**config.mk**
```make
export PLATFORM = ihp-sg13g2
export DESIGN_NAME = pipe_hazard_ctrl
export DESIGN_NICKNAME = d
export VERILOG_FILES = /design/src/rtl/pipe_hazard_ctrl.sv
export SDC_FILE = /design/constraint.sdc
export NUM_CORES = 1
export LEC_CHECK = 0
export BUFFER_PORTS_ARGS = -buffer_cell sg13g2_buf_4
export CORE_AREA = 18 18 81 84
export DETAILED_ROUTE_END_ITERATION = 12
export DIE_AREA = 0 0 99 102
export GPL_TIMING_DRIVEN = 0
export HOLD_SLACK_MARGIN = 0.06
export PLACE_DENSITY = 0.64
export SKIP_CTS_REPAIR_TIMING = 1
export SYNTH_ARGS = -nofsm -noshare
export SYNTH_HDL_FRONTEND = slang
export SYNTH_SLANG_ARGS = --single-unit
```
**constraint.sdc**
```tcl
create_clock -name clock -period 1.2 [get_ports clock]
set_input_delay 0 -clock clock [delete_from_list [all_inputs] [get_ports clock]]
set_output_delay 0 -clock clock [all_outputs]
set_load 0.02 [all_outputs]
```
**src/rtl/pipe_hazard_ctrl.sv**
```systemverilog
// pipe_hazard_ctrl: load-use interlock and EX/MEM operand forwarding evaluated alongside ID.
// Define PIPE_HAZ_MULDIV_EN to build the multiply/divide busy counter and its HI/LO stall.
module pipe_hazard_ctrl #(
    parameter int unsigned MD_LAT = 8
) (
    input  logic       clock,
    input  logic       reset,
    input  logic       id_valid,
    input  logic [4:0] id_rs,
    input  logic [4:0] id_rt,
    input  logic       id_use_rs,
    input  logic       id_use_rt,
    input  logic       id_wreg,
    input  logic [4:0] id_rn,
    input  logic       id_m2reg,
    input  logic       id_md_start,
    input  logic       id_md_use,
    output logic       stall,
    output logic [1:0] fwda,
    output logic [1:0] fwdb,
    output logic       md_busy
);

    logic       ex_wreg;
    logic [4:0] ex_rn;
    logic       ex_m2reg;
    logic       mem_wreg;
    logic [4:0] mem_rn;
    logic       mem_m2reg;

    logic       ex_hit_a;
    logic       ex_hit_b;
    logic       mem_hit_a;
    logic       mem_hit_b;
    logic       lu_stall;
    logic       md_stall;
    logic       id_eff;

    function automatic logic src_match(
        input logic       used,
        input logic [4:0] src,
        input logic       wreg,
        input logic [4:0] rn
    );
        return used && (src != 5'd0) && wreg && (rn == src);
    endfunction

    // A load sitting in EX cannot forward yet; that operand is held at 00 while stalling.
    function automatic logic [1:0] fwd_sel(
        input logic ex_hit,
        input logic ex_ld,
        input logic mem_hit,
        input logic mem_ld
    );
        if (ex_hit)
            return ex_ld ? 2'b00 : 2'b01;
        if (mem_hit)
            return mem_ld ? 2'b11 : 2'b10;
        return 2'b00;
    endfunction

    always_comb begin
        ex_hit_a  = src_match(id_use_rs, id_rs, ex_wreg,  ex_rn);
        ex_hit_b  = src_match(id_use_rt, id_rt, ex_wreg,  ex_rn);
        mem_hit_a = src_match(id_use_rs, id_rs, mem_wreg, mem_rn);
        mem_hit_b = src_match(id_use_rt, id_rt, mem_wreg, mem_rn);
        fwda      = fwd_sel(ex_hit_a, ex_m2reg, mem_hit_a, mem_m2reg);
        fwdb      = fwd_sel(ex_hit_b, ex_m2reg, mem_hit_b, mem_m2reg);
        lu_stall  = (ex_hit_a | ex_hit_b) & ex_m2reg;
        stall     = id_valid & (lu_stall | md_stall);
        id_eff    = id_valid & ~stall;
    end

    always_ff @(posedge clock) begin
        if (reset) begin
            ex_wreg   <= 1'b0;
            ex_rn     <= '0;
            ex_m2reg  <= 1'b0;
            mem_wreg  <= 1'b0;
            mem_rn    <= '0;
            mem_m2reg <= 1'b0;
        end else begin
            if (id_eff) begin
                ex_wreg  <= id_wreg;
                ex_rn    <= id_rn;
                ex_m2reg <= id_m2reg;
            end else begin
                ex_wreg  <= 1'b0;
                ex_rn    <= '0;
                ex_m2reg <= 1'b0;
            end
            mem_wreg  <= ex_wreg;
            mem_rn    <= ex_rn;
            mem_m2reg <= ex_m2reg;
        end
    end

`ifdef PIPE_HAZ_MULDIV_EN
    logic [3:0] md_cnt;

    always_ff @(posedge clock) begin
        if (reset)
            md_cnt <= '0;
        else if (id_eff && id_md_start)
            md_cnt <= 4'(MD_LAT);
        else if (md_cnt != '0)
            md_cnt <= md_cnt - 4'd1;
    end

    always_comb begin
        md_busy  = (md_cnt != '0);
        md_stall = id_md_use & md_busy;
    end
`else
    logic [5:0] unused_md;

    always_comb begin
        unused_md = {id_md_start, id_md_use, 4'(MD_LAT)};
        md_busy   = 1'b0;
        md_stall  = 1'b0;
    end
`endif

endmodule
```
==> flow_metrics.tcl, run 1 <==
set metrics [dict create \
    tightest_slew_ns 0.162 \
    drc 0 \
    holdCritPathClass "input port to flop" \
    timing.critical_path.to_type "primary output" \
    cp_num_buf_inv 2 \
    dieArea_mm2 0.0101 \
    rows 17 \
    core_area_mm2 0.00401 \
    drv_slew 0 \
    firstDrtPassIters 4 \
    rsz0062_at_grt "true" \
    wl_metal3_um 1120 \
    drtIter0Drc 70 \
    totalWireLength_um 2800 \
    portBuffers 26 \
    vias 707 \
    pin_count 30 \
    n_antenna_cell 0 \
    switching_power_uw 138 \
    cts_made_buffers 3 \
    ys.flop_type "dfrbpq_1" \
    holdWs_ns 0.0740 \
    die_y_um 102 \
    start_util 0.359 \
    numClockSinks 14 \
    final_nets 170 \
    clk_pin_slew_ns 0.07 \
    yosys.cell_types.count 22 \
    clock-root-buffer "buf_2" \
    setup_violations 0 \
    cap_viol_max_count 0 \
    cts_tree "built" \
    fmax_mhz 840 \
    seq_area_um2 697 \
    hold_depth 3 \
    grt_pass1_vias 701 \
    viasPerCell 4.91 \
    synth_top_area_cell "dfrbpq_1" \
    min_period_ns 1.19 \
    cpPeakStageDelay_ns 0.27 \
    grt_use_total 0.0398 \
    relSlewSlack 0.935 \
    power_density_mw_per_mm2 411 \
    crit_fanout 4 \
    holdCritStartpoint "id_valid" \
    area_growth_pct 53.7 \
    grt_max_degree 9 \
    timing.final.crit_share 0.992 \
    path_delay_family "simple AND/OR/NAND/NOR gates" \
    wl_metal2_um 1560 \
    total_power_uw 908 \
    synthTopCellsByArea "dfrbpq_1, xor2_1, xnor2_1, nor2b_1, nor3_1" \
    nFillCells 225 \
    tap_cells 0 \
    whs_endpoint "ex_m2reg$_SDFF_PP0_" \
    antenna_found_initial 0 \
    worstReg2RegEnd "ex_rn[1]$_SDFF_PP0_" \
    die_x_um 99 \
    cts.path.max_buffers 2 \
    outcome "complete, no violations" \
    syn-mean-instance-area_um2 17.1 \
    htreeDepth 1 \
    critPathLaunchType "flop" \
    final_layout_size_suffix_gt1_frac 0.299 \
    gr-total-overflow 0 \
    crit_arrival_ns 1.19 \
    seq_area_frac_synth 0.477 \
    crit_slowest_cell "or4_1" \
    synth_top_cells_by_count "dfrbpq_1, xor2_1, inv_1, nor2b_1, xnor2_1" \
    cellLeakagePower_nw 128 \
    irDropWorstVdd_uv 2520 \
    worstPathCellList "xnor2_1 > nand4_1 > or4_1 > buf_1 > o21ai_1 > buf_4" \
    yosys.cell_count.top_type "dfrbpq_1" \
    path_class "flop to primary output" \
    netlist_instances 84 \
    ys_warn_count 1 \
    crit_required_ns 1.20 \
    grt_pass1_wl_um 4310 \
    ant_nets 0 \
    reg2regPathDepth 7 \
    p_comb_frac 0.133 \
    ys_ff_latch 14 \
    fin_skew_ns 0.00133 \
    r2r_slack_ns 0.06 \
    fanout_violations 0 \
    routed-wl-metal4_um 119 \
    globalplace.congestion 0.493 \
    final_hold_viol_count 0 \
    clkPwrFrac 0.149 \
    p_int_uw 770 \
    postLayoutCoreUtil 0.552 \
    dpl.hpwl_um 2280 \
    crit-reg2reg-launch "ex_rn[3]$_SDFF_PP0_" \
    seqPwrFrac 0.718 \
    netlist.area_leader.share 0.477 \
    multi_input_area_um2 713 \
    post_drt_wl_per_cell_um 19.4 \
    clock_latency_ns 0.17 \
    switching_share 0.152 \
    syn_area_mm2 0.00144 \
]
[power by group through the flow]
stage	combinational (mW)	clock, mW	sequential (mW)
2_1_floorplan	0.0449	0	0.660
3_3_place_gp	0.0956	0	0.663
3_5_place_dp	0.0975	0	0.663
4_1_cts	0.0976	0.143	0.649
5_1_grt	0.132	0.156	0.651
6_report	0.120	0.136	0.652
[cells in the final DEF, fill, tap and decap left out]
master and instances:
or4_1 1, buf_2 4, and2_1 3, dfrbpq_2 6
xor2_1 12, xnor2_1 8, nor2_1 1, inv_1 8
nand2b_1 2, and4_1 1, nor2b_1 8, tiehi 14
dlygate4sd3_1 8, buf_4 26, nor4_2 3, and3_1 2
dfrbpq_1 8, buf_1 8, nor4_1 2, a21oi_2 1
buf_8 2, tielo 1, nand4_1 3, o21ai_1 2
nand3_1 1, nor3_1 7, nand2_2 1, nand2_1 1
[per-stage QoR]
step / setup TNS [ns] / setup WS [ns] / instance area (µm²) / instances
finish: 0 / 0.00966 / 2210 / 144
global route: -0.410 / -0.0847 / 2210 / 144
CTS: -0.615 / -0.266 / 1940 / 126
detailed placement: -0.109 / -0.0430 / 1910 / 123
global placement: -0.0199 / -0.0199 / 1910 / 123
floorplan: 0 / 0.195 / 1530 / 97
[final cells by class]
type                            instances  area share
Tie cell                               15      0.0492
Timing Repair Buffer                   44       0.278
Sequential cell                        14       0.315
Clock buffer                            3      0.0123
Inverter                                8      0.0197
Multi-Input combinational cell         59       0.322
Buffer                                  1     0.00328
[logic make-up after synthesis]
family,share of synthesized area
AND/OR/NAND/NOR,0.253
buffers and inverters,0.0353
XOR/XNOR,0.202
flip-flops,0.477
other,0.0101
AO/OA/AOI/OAI,0.0227
[worst max path at each step]
stage                             start                  end  slack, ns  cells after the start
detailed placement  ex_rn[4]$_SDFF_PP0_                stall      -0.04                      6
global placement    ex_rn[4]$_SDFF_PP0_                stall      -0.02                      6
CTS                 ex_rn[4]$_SDFF_PP0_                stall      -0.27                      6
floorplan           ex_rn[4]$_SDFF_PP0_  ex_m2reg$_SDFF_PP0_       0.19                      5
global route        ex_rn[3]$_SDFF_PP0_              fwda[0]      -0.08                      6
finish              ex_rn[3]$_SDFF_PP0_              fwda[0]       0.01                      6
[worst register-to-register path: cells and delay by family, from the launching register on]
kind                   cells  stage delay, ns
AO/OA/AOI/OAI              1            0.11
XOR/XNOR                   1            0.09
flip-flops                 1            0.22
buffers and inverters      2            0.20
AND/OR/NAND/NOR            3            0.43
[flip-flops by register name (all words and copies together), names as in the netlist]
signal and count:
mem_m2reg 1, mem_rn 5, ex_m2reg 1, mem_wreg 1
ex_rn 5, ex_wreg 1
[metal layers]
metal	vias to the layer above	GRT usage	share of wire
Metal5	-	0	0
Metal4	0	0	0.043
Metal2	296	0.105	0.56
Metal1	393	-	-
Metal3	18	0.0591	0.40
No activity file was read; power rests on OpenSTA's default activity.
==> run 2, diff against run 1 <==
--- a/config.mk
+++ b/config.mk
@@ -5,13 +5,14 @@
 export SDC_FILE = /design/constraint.sdc
 export NUM_CORES = 1
 export LEC_CHECK = 0
+export ABC_AREA = 1
 export BUFFER_PORTS_ARGS = -buffer_cell sg13g2_buf_4
 export CORE_AREA = 18 18 81 84
 export DETAILED_ROUTE_END_ITERATION = 12
 export DIE_AREA = 0 0 99 102
 export GPL_TIMING_DRIVEN = 0
 export HOLD_SLACK_MARGIN = 0.06
-export PLACE_DENSITY = 0.64
+export PLACE_DENSITY = 0.66
 export SKIP_CTS_REPAIR_TIMING = 1
 export SYNTH_ARGS = -nofsm -noshare
 export SYNTH_HDL_FRONTEND = slang
==> run 2 against run 1 <==
Net effect: fmax grew 12%; synthesized cell count rose by 18%; non-clock buffer count decreased by 8; power up 0.45%; critical path depth is 3 higher; utilization decreased by 1.5 points; design area shrank 2.7%; area after synthesis grew 3.4%; worst hold slack improved by 0.021 ns; sequential power about the same; routed wire length shrank 4.9%; largest power group unchanged.
==> flow_metrics.tcl, run 2 <==
set metrics [dict create \
    use_metal4 0 \
    fmax_mhz 944 \
    dieArea_mm2 0.0101 \
    cts.path.max_buffers 2 \
    grt_use_total 0.0406 \
    cap_viol_max_count 0 \
    final_layout_size_suffix_gt1_frac 0.252 \
    fin_ws_ns 0.141 \
    irDropWorstVdd_uv 3580 \
    netlist_instances 99 \
    whs_endpoint "ex_rn[4]$_SDFF_PP0_" \
    critPathLaunchType "flop" \
    grt_pass1_wl_um 4360 \
    top_usage_layer "Metal2" \
    path_class "flop to primary output" \
    n_antenna_cell 0 \
    synth_top_area_cell "dfrbpq_1" \
    reg2regPathDepth 8 \
    p_comb_frac 0.137 \
    final_common_cell "buf_4" \
    syn-mean-instance-area_um2 15.0 \
    drtIter0Drc 48 \
    hold_depth 5 \
    switching_share 0.153 \
    clk_pin_slew_ns 0.07 \
    final_cell_mix "buf_4, nor2b_1, tiehi, xor2_1, dfrbpq_1" \
    post_drt_wl_per_cell_um 17.6 \
    area_growth_pct 44.6 \
    grt_max_degree 9 \
    die_y_um 102 \
    crit_required_ns 1.20 \
    ys_ff_latch 14 \
    total_power_uw 912 \
    final_design_area_no_fill_mm2 0.00215 \
    min_period_ns 1.06 \
    holdCritStartpoint "id_valid" \
    ys_warn_count 1 \
    cts_tree "built" \
    cellLeakagePower_nw 131 \
    crit-reg2reg-launch "ex_rn[4]$_SDFF_PP0_" \
    clock_latency_ns 0.17 \
    ant_nets 0 \
    switching_power_uw 140 \
    grt_pass1_vias 724 \
    die_x_um 99 \
    grt_use_metal2 0.118 \
    fin_skew_ns 0.000198 \
    p_int_uw 772 \
    post-place-ws_ns 0.230 \
    clock-root-buffer "buf_2" \
    htreeDepth 1 \
    firstDrtPassIters 4 \
    core_area_mm2 0.00401 \
    pin_count 30 \
    top_regs "ex_rn: 5 flops, mem_rn: 5 flops" \
    cts_made_buffers 3 \
    vias 663 \
    seqPwrFrac 0.713 \
    dpl.hpwl_um 2290 \
    clkPwrFrac 0.150 \
    crit_arrival_ns 1.06 \
    drc 0 \
    holdCritPathClass "input port to flop" \
    power_density_mw_per_mm2 424 \
    fanout_violations 0 \
    timing.critical_path.to_type "primary output" \
    synthTopCellsByArea "dfrbpq_1, xor2_1, nor2b_1, xnor2_1, nand2_1" \
    crit_fanout 4 \
    relSlewSlack 0.946 \
    final_nets 177 \
    totalWireLength_um 2660 \
    tightest_slew_ns 0.135 \
    grt_use_metal3 0.0517 \
    syn_area_mm2 0.00149 \
    numClockSinks 14 \
    setup_violations 0 \
    nFillCells 228 \
    timing.final.crit_share 0.883 \
    outcome "complete, no violations" \
    holdWs_ns 0.0950 \
    yosys.cell_count.top_type "nor2b_1" \
    yosys.cell_types.count 18 \
    ys.flop_type "dfrbpq_1" \
    viasPerCell 4.39 \
    final_hold_viol_count 0 \
    antenna_found_initial 0 \
    worstReg2RegEnd "ex_rn[0]$_SDFF_PP0_" \
    synth_top_cells_by_count "nor2b_1, dfrbpq_1, nand2_1, nor2_1, xor2_1" \
    start_util 0.371 \
    seq_area_frac_synth 0.461 \
    tap_cells 0 \
    portBuffers 26 \
    globalplace.congestion 0.471 \
    drv_slew 0 \
    r2r_slack_ns 0.27 \
    netlist.area_leader.share 0.461 \
    gr-total-overflow 0 \
    place_area_mm2 0.00196 \
    rows 17 \
]
## run 2: changes by cell type after synthesis, moves of 3 or more
cell     previous run  this run
nor2_1              1        11
nand2_1             2        11
nor4_1              4         0
nand3_1             1         4
nand2_2             0         3
nand4_1             3         0
nor2b_1             8        15
## run 2: worst max path at each step
stage	startpoint	end	slack [ns]	cells past startpoint
after floorplan	ex_rn[1]$_SDFF_PP0_	ex_m2reg$_SDFF_PP0_	0.37	8
after global placement	ex_rn[1]$_SDFF_PP0_	ex_rn[2]$_SDFF_PP0_	0.25	8
after detailed placement	ex_rn[1]$_SDFF_PP0_	ex_rn[0]$_SDFF_PP0_	0.23	8
after CTS	ex_rn[1]$_SDFF_PP0_	stall	0.08	8
after global routing	ex_rn[2]$_SDFF_PP0_	stall	-0.001	9
final	ex_rn[1]$_SDFF_PP0_	stall	0.14	9
## run 2: critical path, stage by stage, from the launching register on
cell and delay [ns]:
dfrbpq_2 0.22, xnor2_1 0.09, nand2_1 0.06, nor2_1 0.07, nand3_1 0.08, buf_4 0.10
nand2_2 0.03, nand2_2 0.06, nor2_1 0.07, buf_4 0.11
## run 2: logic make-up after synthesis
family / count (synthesis) / synth area share
compound gates: 3 / 0.0183
buf+inv: 8 / 0.0305
flops: 14 / 0.461
simple gates: 55 / 0.315
xor+xnor: 17 / 0.166
other cells: 2 / 0.00976
## run 2: stage by stage
step / utilization / TNS [ns] / cells
5_1_grt: 0.537 / -0.000998 / 151
4_1_cts: 0.495 / 0 / 141
3_3_place_gp: 0.489 / 0 / 138
3_5_place_dp: 0.489 / 0 / 138
6_report: 0.537 / 0 / 151
2_1_floorplan: - / 0 / 112
## run 2: power groups by stage
| stage | Combinational, mW | Sequential [mW] | Clock (mW) |
|---|---|---|---|
| after CTS | 0.106 | 0.648 | 0.144 |
| after detailed placement | 0.106 | 0.662 | 0 |
| after global placement | 0.104 | 0.662 | 0 |
| after floorplan | 0.0530 | 0.660 | 0 |
| after global routing | 0.138 | 0.649 | 0.164 |
| final | 0.125 | 0.651 | 0.137 |
## run 2: layout make-up
type | instances | area, µm² | area share
Inverter | 7 | 38.1 | 0.0177
Buffer | 1 | 7.26 | 0.00337
Sequential cell | 14 | 691 | 0.321
Clock buffer | 3 | 27.2 | 0.0126
Timing Repair Buffer | 36 | 530 | 0.246
Multi-Input combinational cell | 75 | 749 | 0.348
Tie cell | 15 | 109 | 0.0506
## run 2: metal layers
metal,routed length (µm),vias to the layer above,share of wire
Metal1,-,403,-
Metal5,0,-,0
Metal3,929,6,0.35
Metal2,1700,254,0.64
Metal4,34,0,0.013
==> run 3, diff against run 2 <==
--- a/config.mk
+++ b/config.mk
@@ -7,6 +7,7 @@
 export LEC_CHECK = 0
 export ABC_AREA = 1
 export BUFFER_PORTS_ARGS = -buffer_cell sg13g2_buf_4
+export CAP_MARGIN = 20
 export CORE_AREA = 18 18 81 84
 export DETAILED_ROUTE_END_ITERATION = 12
 export DIE_AREA = 0 0 99 102
==> constraint.sdc (replaced) <==
create_clock -name clock -period 1.3 [get_ports clock]
set_input_delay 0 -clock clock [delete_from_list [all_inputs] [get_ports clock]]
set_output_delay 0 -clock clock [all_outputs]
set_load 0.02 [all_outputs]
==> run 3 against run 2 <==
Net effect: sequential share of layout area rose by 0.27 points; worst hold slack got worse by 0.00079 ns; flip-flop and latch count stayed put; critical path depth down 1; design area is 1.6% lower; non-clock buffer count decreased by 2; via count rose by 0.15%; critical endpoint unchanged.
==> flow_metrics.tcl, run 3 (synthesized netlist as in run 2, its figures left out) <==
set metrics [dict create \
    seqPwrFrac 0.715 \
    fin_setup_tns_ns 0 \
    cts_made_buffers 3 \
    final_common_cell "buf_4" \
    grt_pass1_wl_um 4360 \
    clock_latency_ns 0.17 \
    antenna_found_initial 0 \
    crit_arrival_ns 1.09 \
    n_antenna_cell 0 \
    globalplace.congestion 0.471 \
    grt_max_degree 9 \
    cts_tree "built" \
    relSlewSlack 0.934 \
    fin_ws_ns 0.209 \
    p_int_uw 711 \
    routed-wl-metal4_um 24 \
    setup_violations 0 \
    core_area_mm2 0.00401 \
    post-place-ws_ns 0.330 \
    postLayoutCoreUtil 0.528 \
    clkPwrFrac 0.151 \
    clk_pin_slew_ns 0.07 \
    pin_count 30 \
    timing.final.crit_share 0.839 \
    gr-total-overflow 0 \
    crit_fanout 4 \
    area_growth_pct 42.3 \
    drc 0 \
    fmax_mhz 917 \
    numClockSinks 14 \
    final_cell_mix "buf_4, nor2b_1, dfrbpq_1, tiehi" \
    start_util 0.371 \
    cap_viol_max_count 0 \
    rows 17 \
    vias 664 \
    nFillCells 225 \
    power_density_mw_per_mm2 396 \
    cts.path.max_buffers 2 \
    totalWireLength_um 2600 \
    holdCritPathClass "input port to flop" \
    drv_slew 0 \
    fin_skew_ns 0.000190 \
    fanout_violations 0 \
    outcome "complete, no violations" \
    post_drt_wl_per_cell_um 17.5 \
    critPathLaunchType "flop" \
    clock-root-buffer "buf_2" \
    die_y_um 102 \
    tap_cells 0 \
    switching_share 0.152 \
    die_x_um 99 \
    wl_metal2_um 1670 \
    cellLeakagePower_nw 133 \
    path_class "flop to primary output" \
    firstDrtPassIters 4 \
    dpl.hpwl_um 2290 \
    final_layout_size_suffix_gt1_frac 0.215 \
    irDropWorstVdd_uv 3560 \
    final_nets 175 \
    tightest_slew_ns 0.165 \
    final_hold_viol_count 0 \
    viasPerCell 4.46 \
    min_period_ns 1.09 \
    portBuffers 26 \
    wl_metal3_um 913 \
    holdWs_ns 0.0942 \
    rsz0062_at_grt "false" \
    p_comb_frac 0.135 \
    top_regs "ex_rn: 5 flops, mem_rn: 5 flops" \
    htreeDepth 1 \
    grt_pass1_vias 724 \
    grt_use_total 0.0406 \
    drtIter0Drc 32 \
    crit_required_ns 1.30 \
    ant_nets 0 \
    timing.critical_path.to_type "primary output" \
    switching_power_uw 127 \
    dieArea_mm2 0.0101 \
]
-- run 3: cell count changes in the layout (fill, tap and decap cells not counted) --
cell / before / now
nand2_2: 4 / 3
dfrbpq_1: 11 / 14
dfrbpq_2: 3 / 0
buf_4: 27 / 26
buf_1: 2 / 1
nor2_1: 10 / 11
nand2_1: 10 / 11
nor2_2: 1 / 0
-- run 3: worst max-delay path, stage by stage (launching register included) --
cell      delay, ns
dfrbpq_1       0.23
xnor2_1        0.10
nand2_1        0.06
nor2_1         0.07
nand3_1        0.16
nand2_2        0.06
nand2_2        0.06
nor2_1         0.07
buf_4          0.11
-- run 3: path summary, 6_finish.rpt --
check | cells after the start | endpoint | start | slack [ns]
setup reg to reg | 8 | ex_rn[0]$_SDFF_PP0_ | ex_rn[1]$_SDFF_PP0_ | 0.34
hold reg to reg | 1 | mem_wreg$_SDFF_PP0_ | ex_wreg$_SDFF_PP0_ | 0.31
hold / removal | 5 | ex_rn[4]$_SDFF_PP0_ | id_valid | 0.09
setup / recovery | 8 | stall | ex_rn[1]$_SDFF_PP0_ | 0.21
-- run 3: per-layer routing --
layer | global-route usage | vias up | part of all wire
Metal5 | 0 | - | 0
Metal4 | 0 | 0 | 0.0092
Metal2 | 0.118 | 259 | 0.64
Metal3 | 0.0517 | 6 | 0.35
Metal1 | - | 399 | -
-- run 3: per-stage QoR --
step                cells  area, µm²  total power [mW]
global placement      138       1960             0.707
floorplan             112       1580             0.658
global route          149       2120             0.873
finish                149       2120             0.838
detailed placement    138       1960             0.709
CTS                   141       1990             0.829
-- run 3: area by class of cell --
cell class | count | area [µm²] | area share
inverters | 7 | 38.1 | 0.0180
flip-flops and latches | 14 | 686 | 0.324
clock buffers | 3 | 27.2 | 0.0129
repair buffers | 34 | 508 | 0.240
multi-input cells | 75 | 742 | 0.350
plain buffers | 1 | 7.26 | 0.00343
tie cells | 15 | 109 | 0.0514
-- run 3: power by group through the flow --
stage	Combinational [mW]	Sequential (mW)	Clock, mW
global route	0.126	0.598	0.150
global placement	0.0962	0.611	0
finish	0.113	0.599	0.126
detailed placement	0.0981	0.611	0
CTS	0.0982	0.598	0.133
floorplan	0.0489	0.609	0
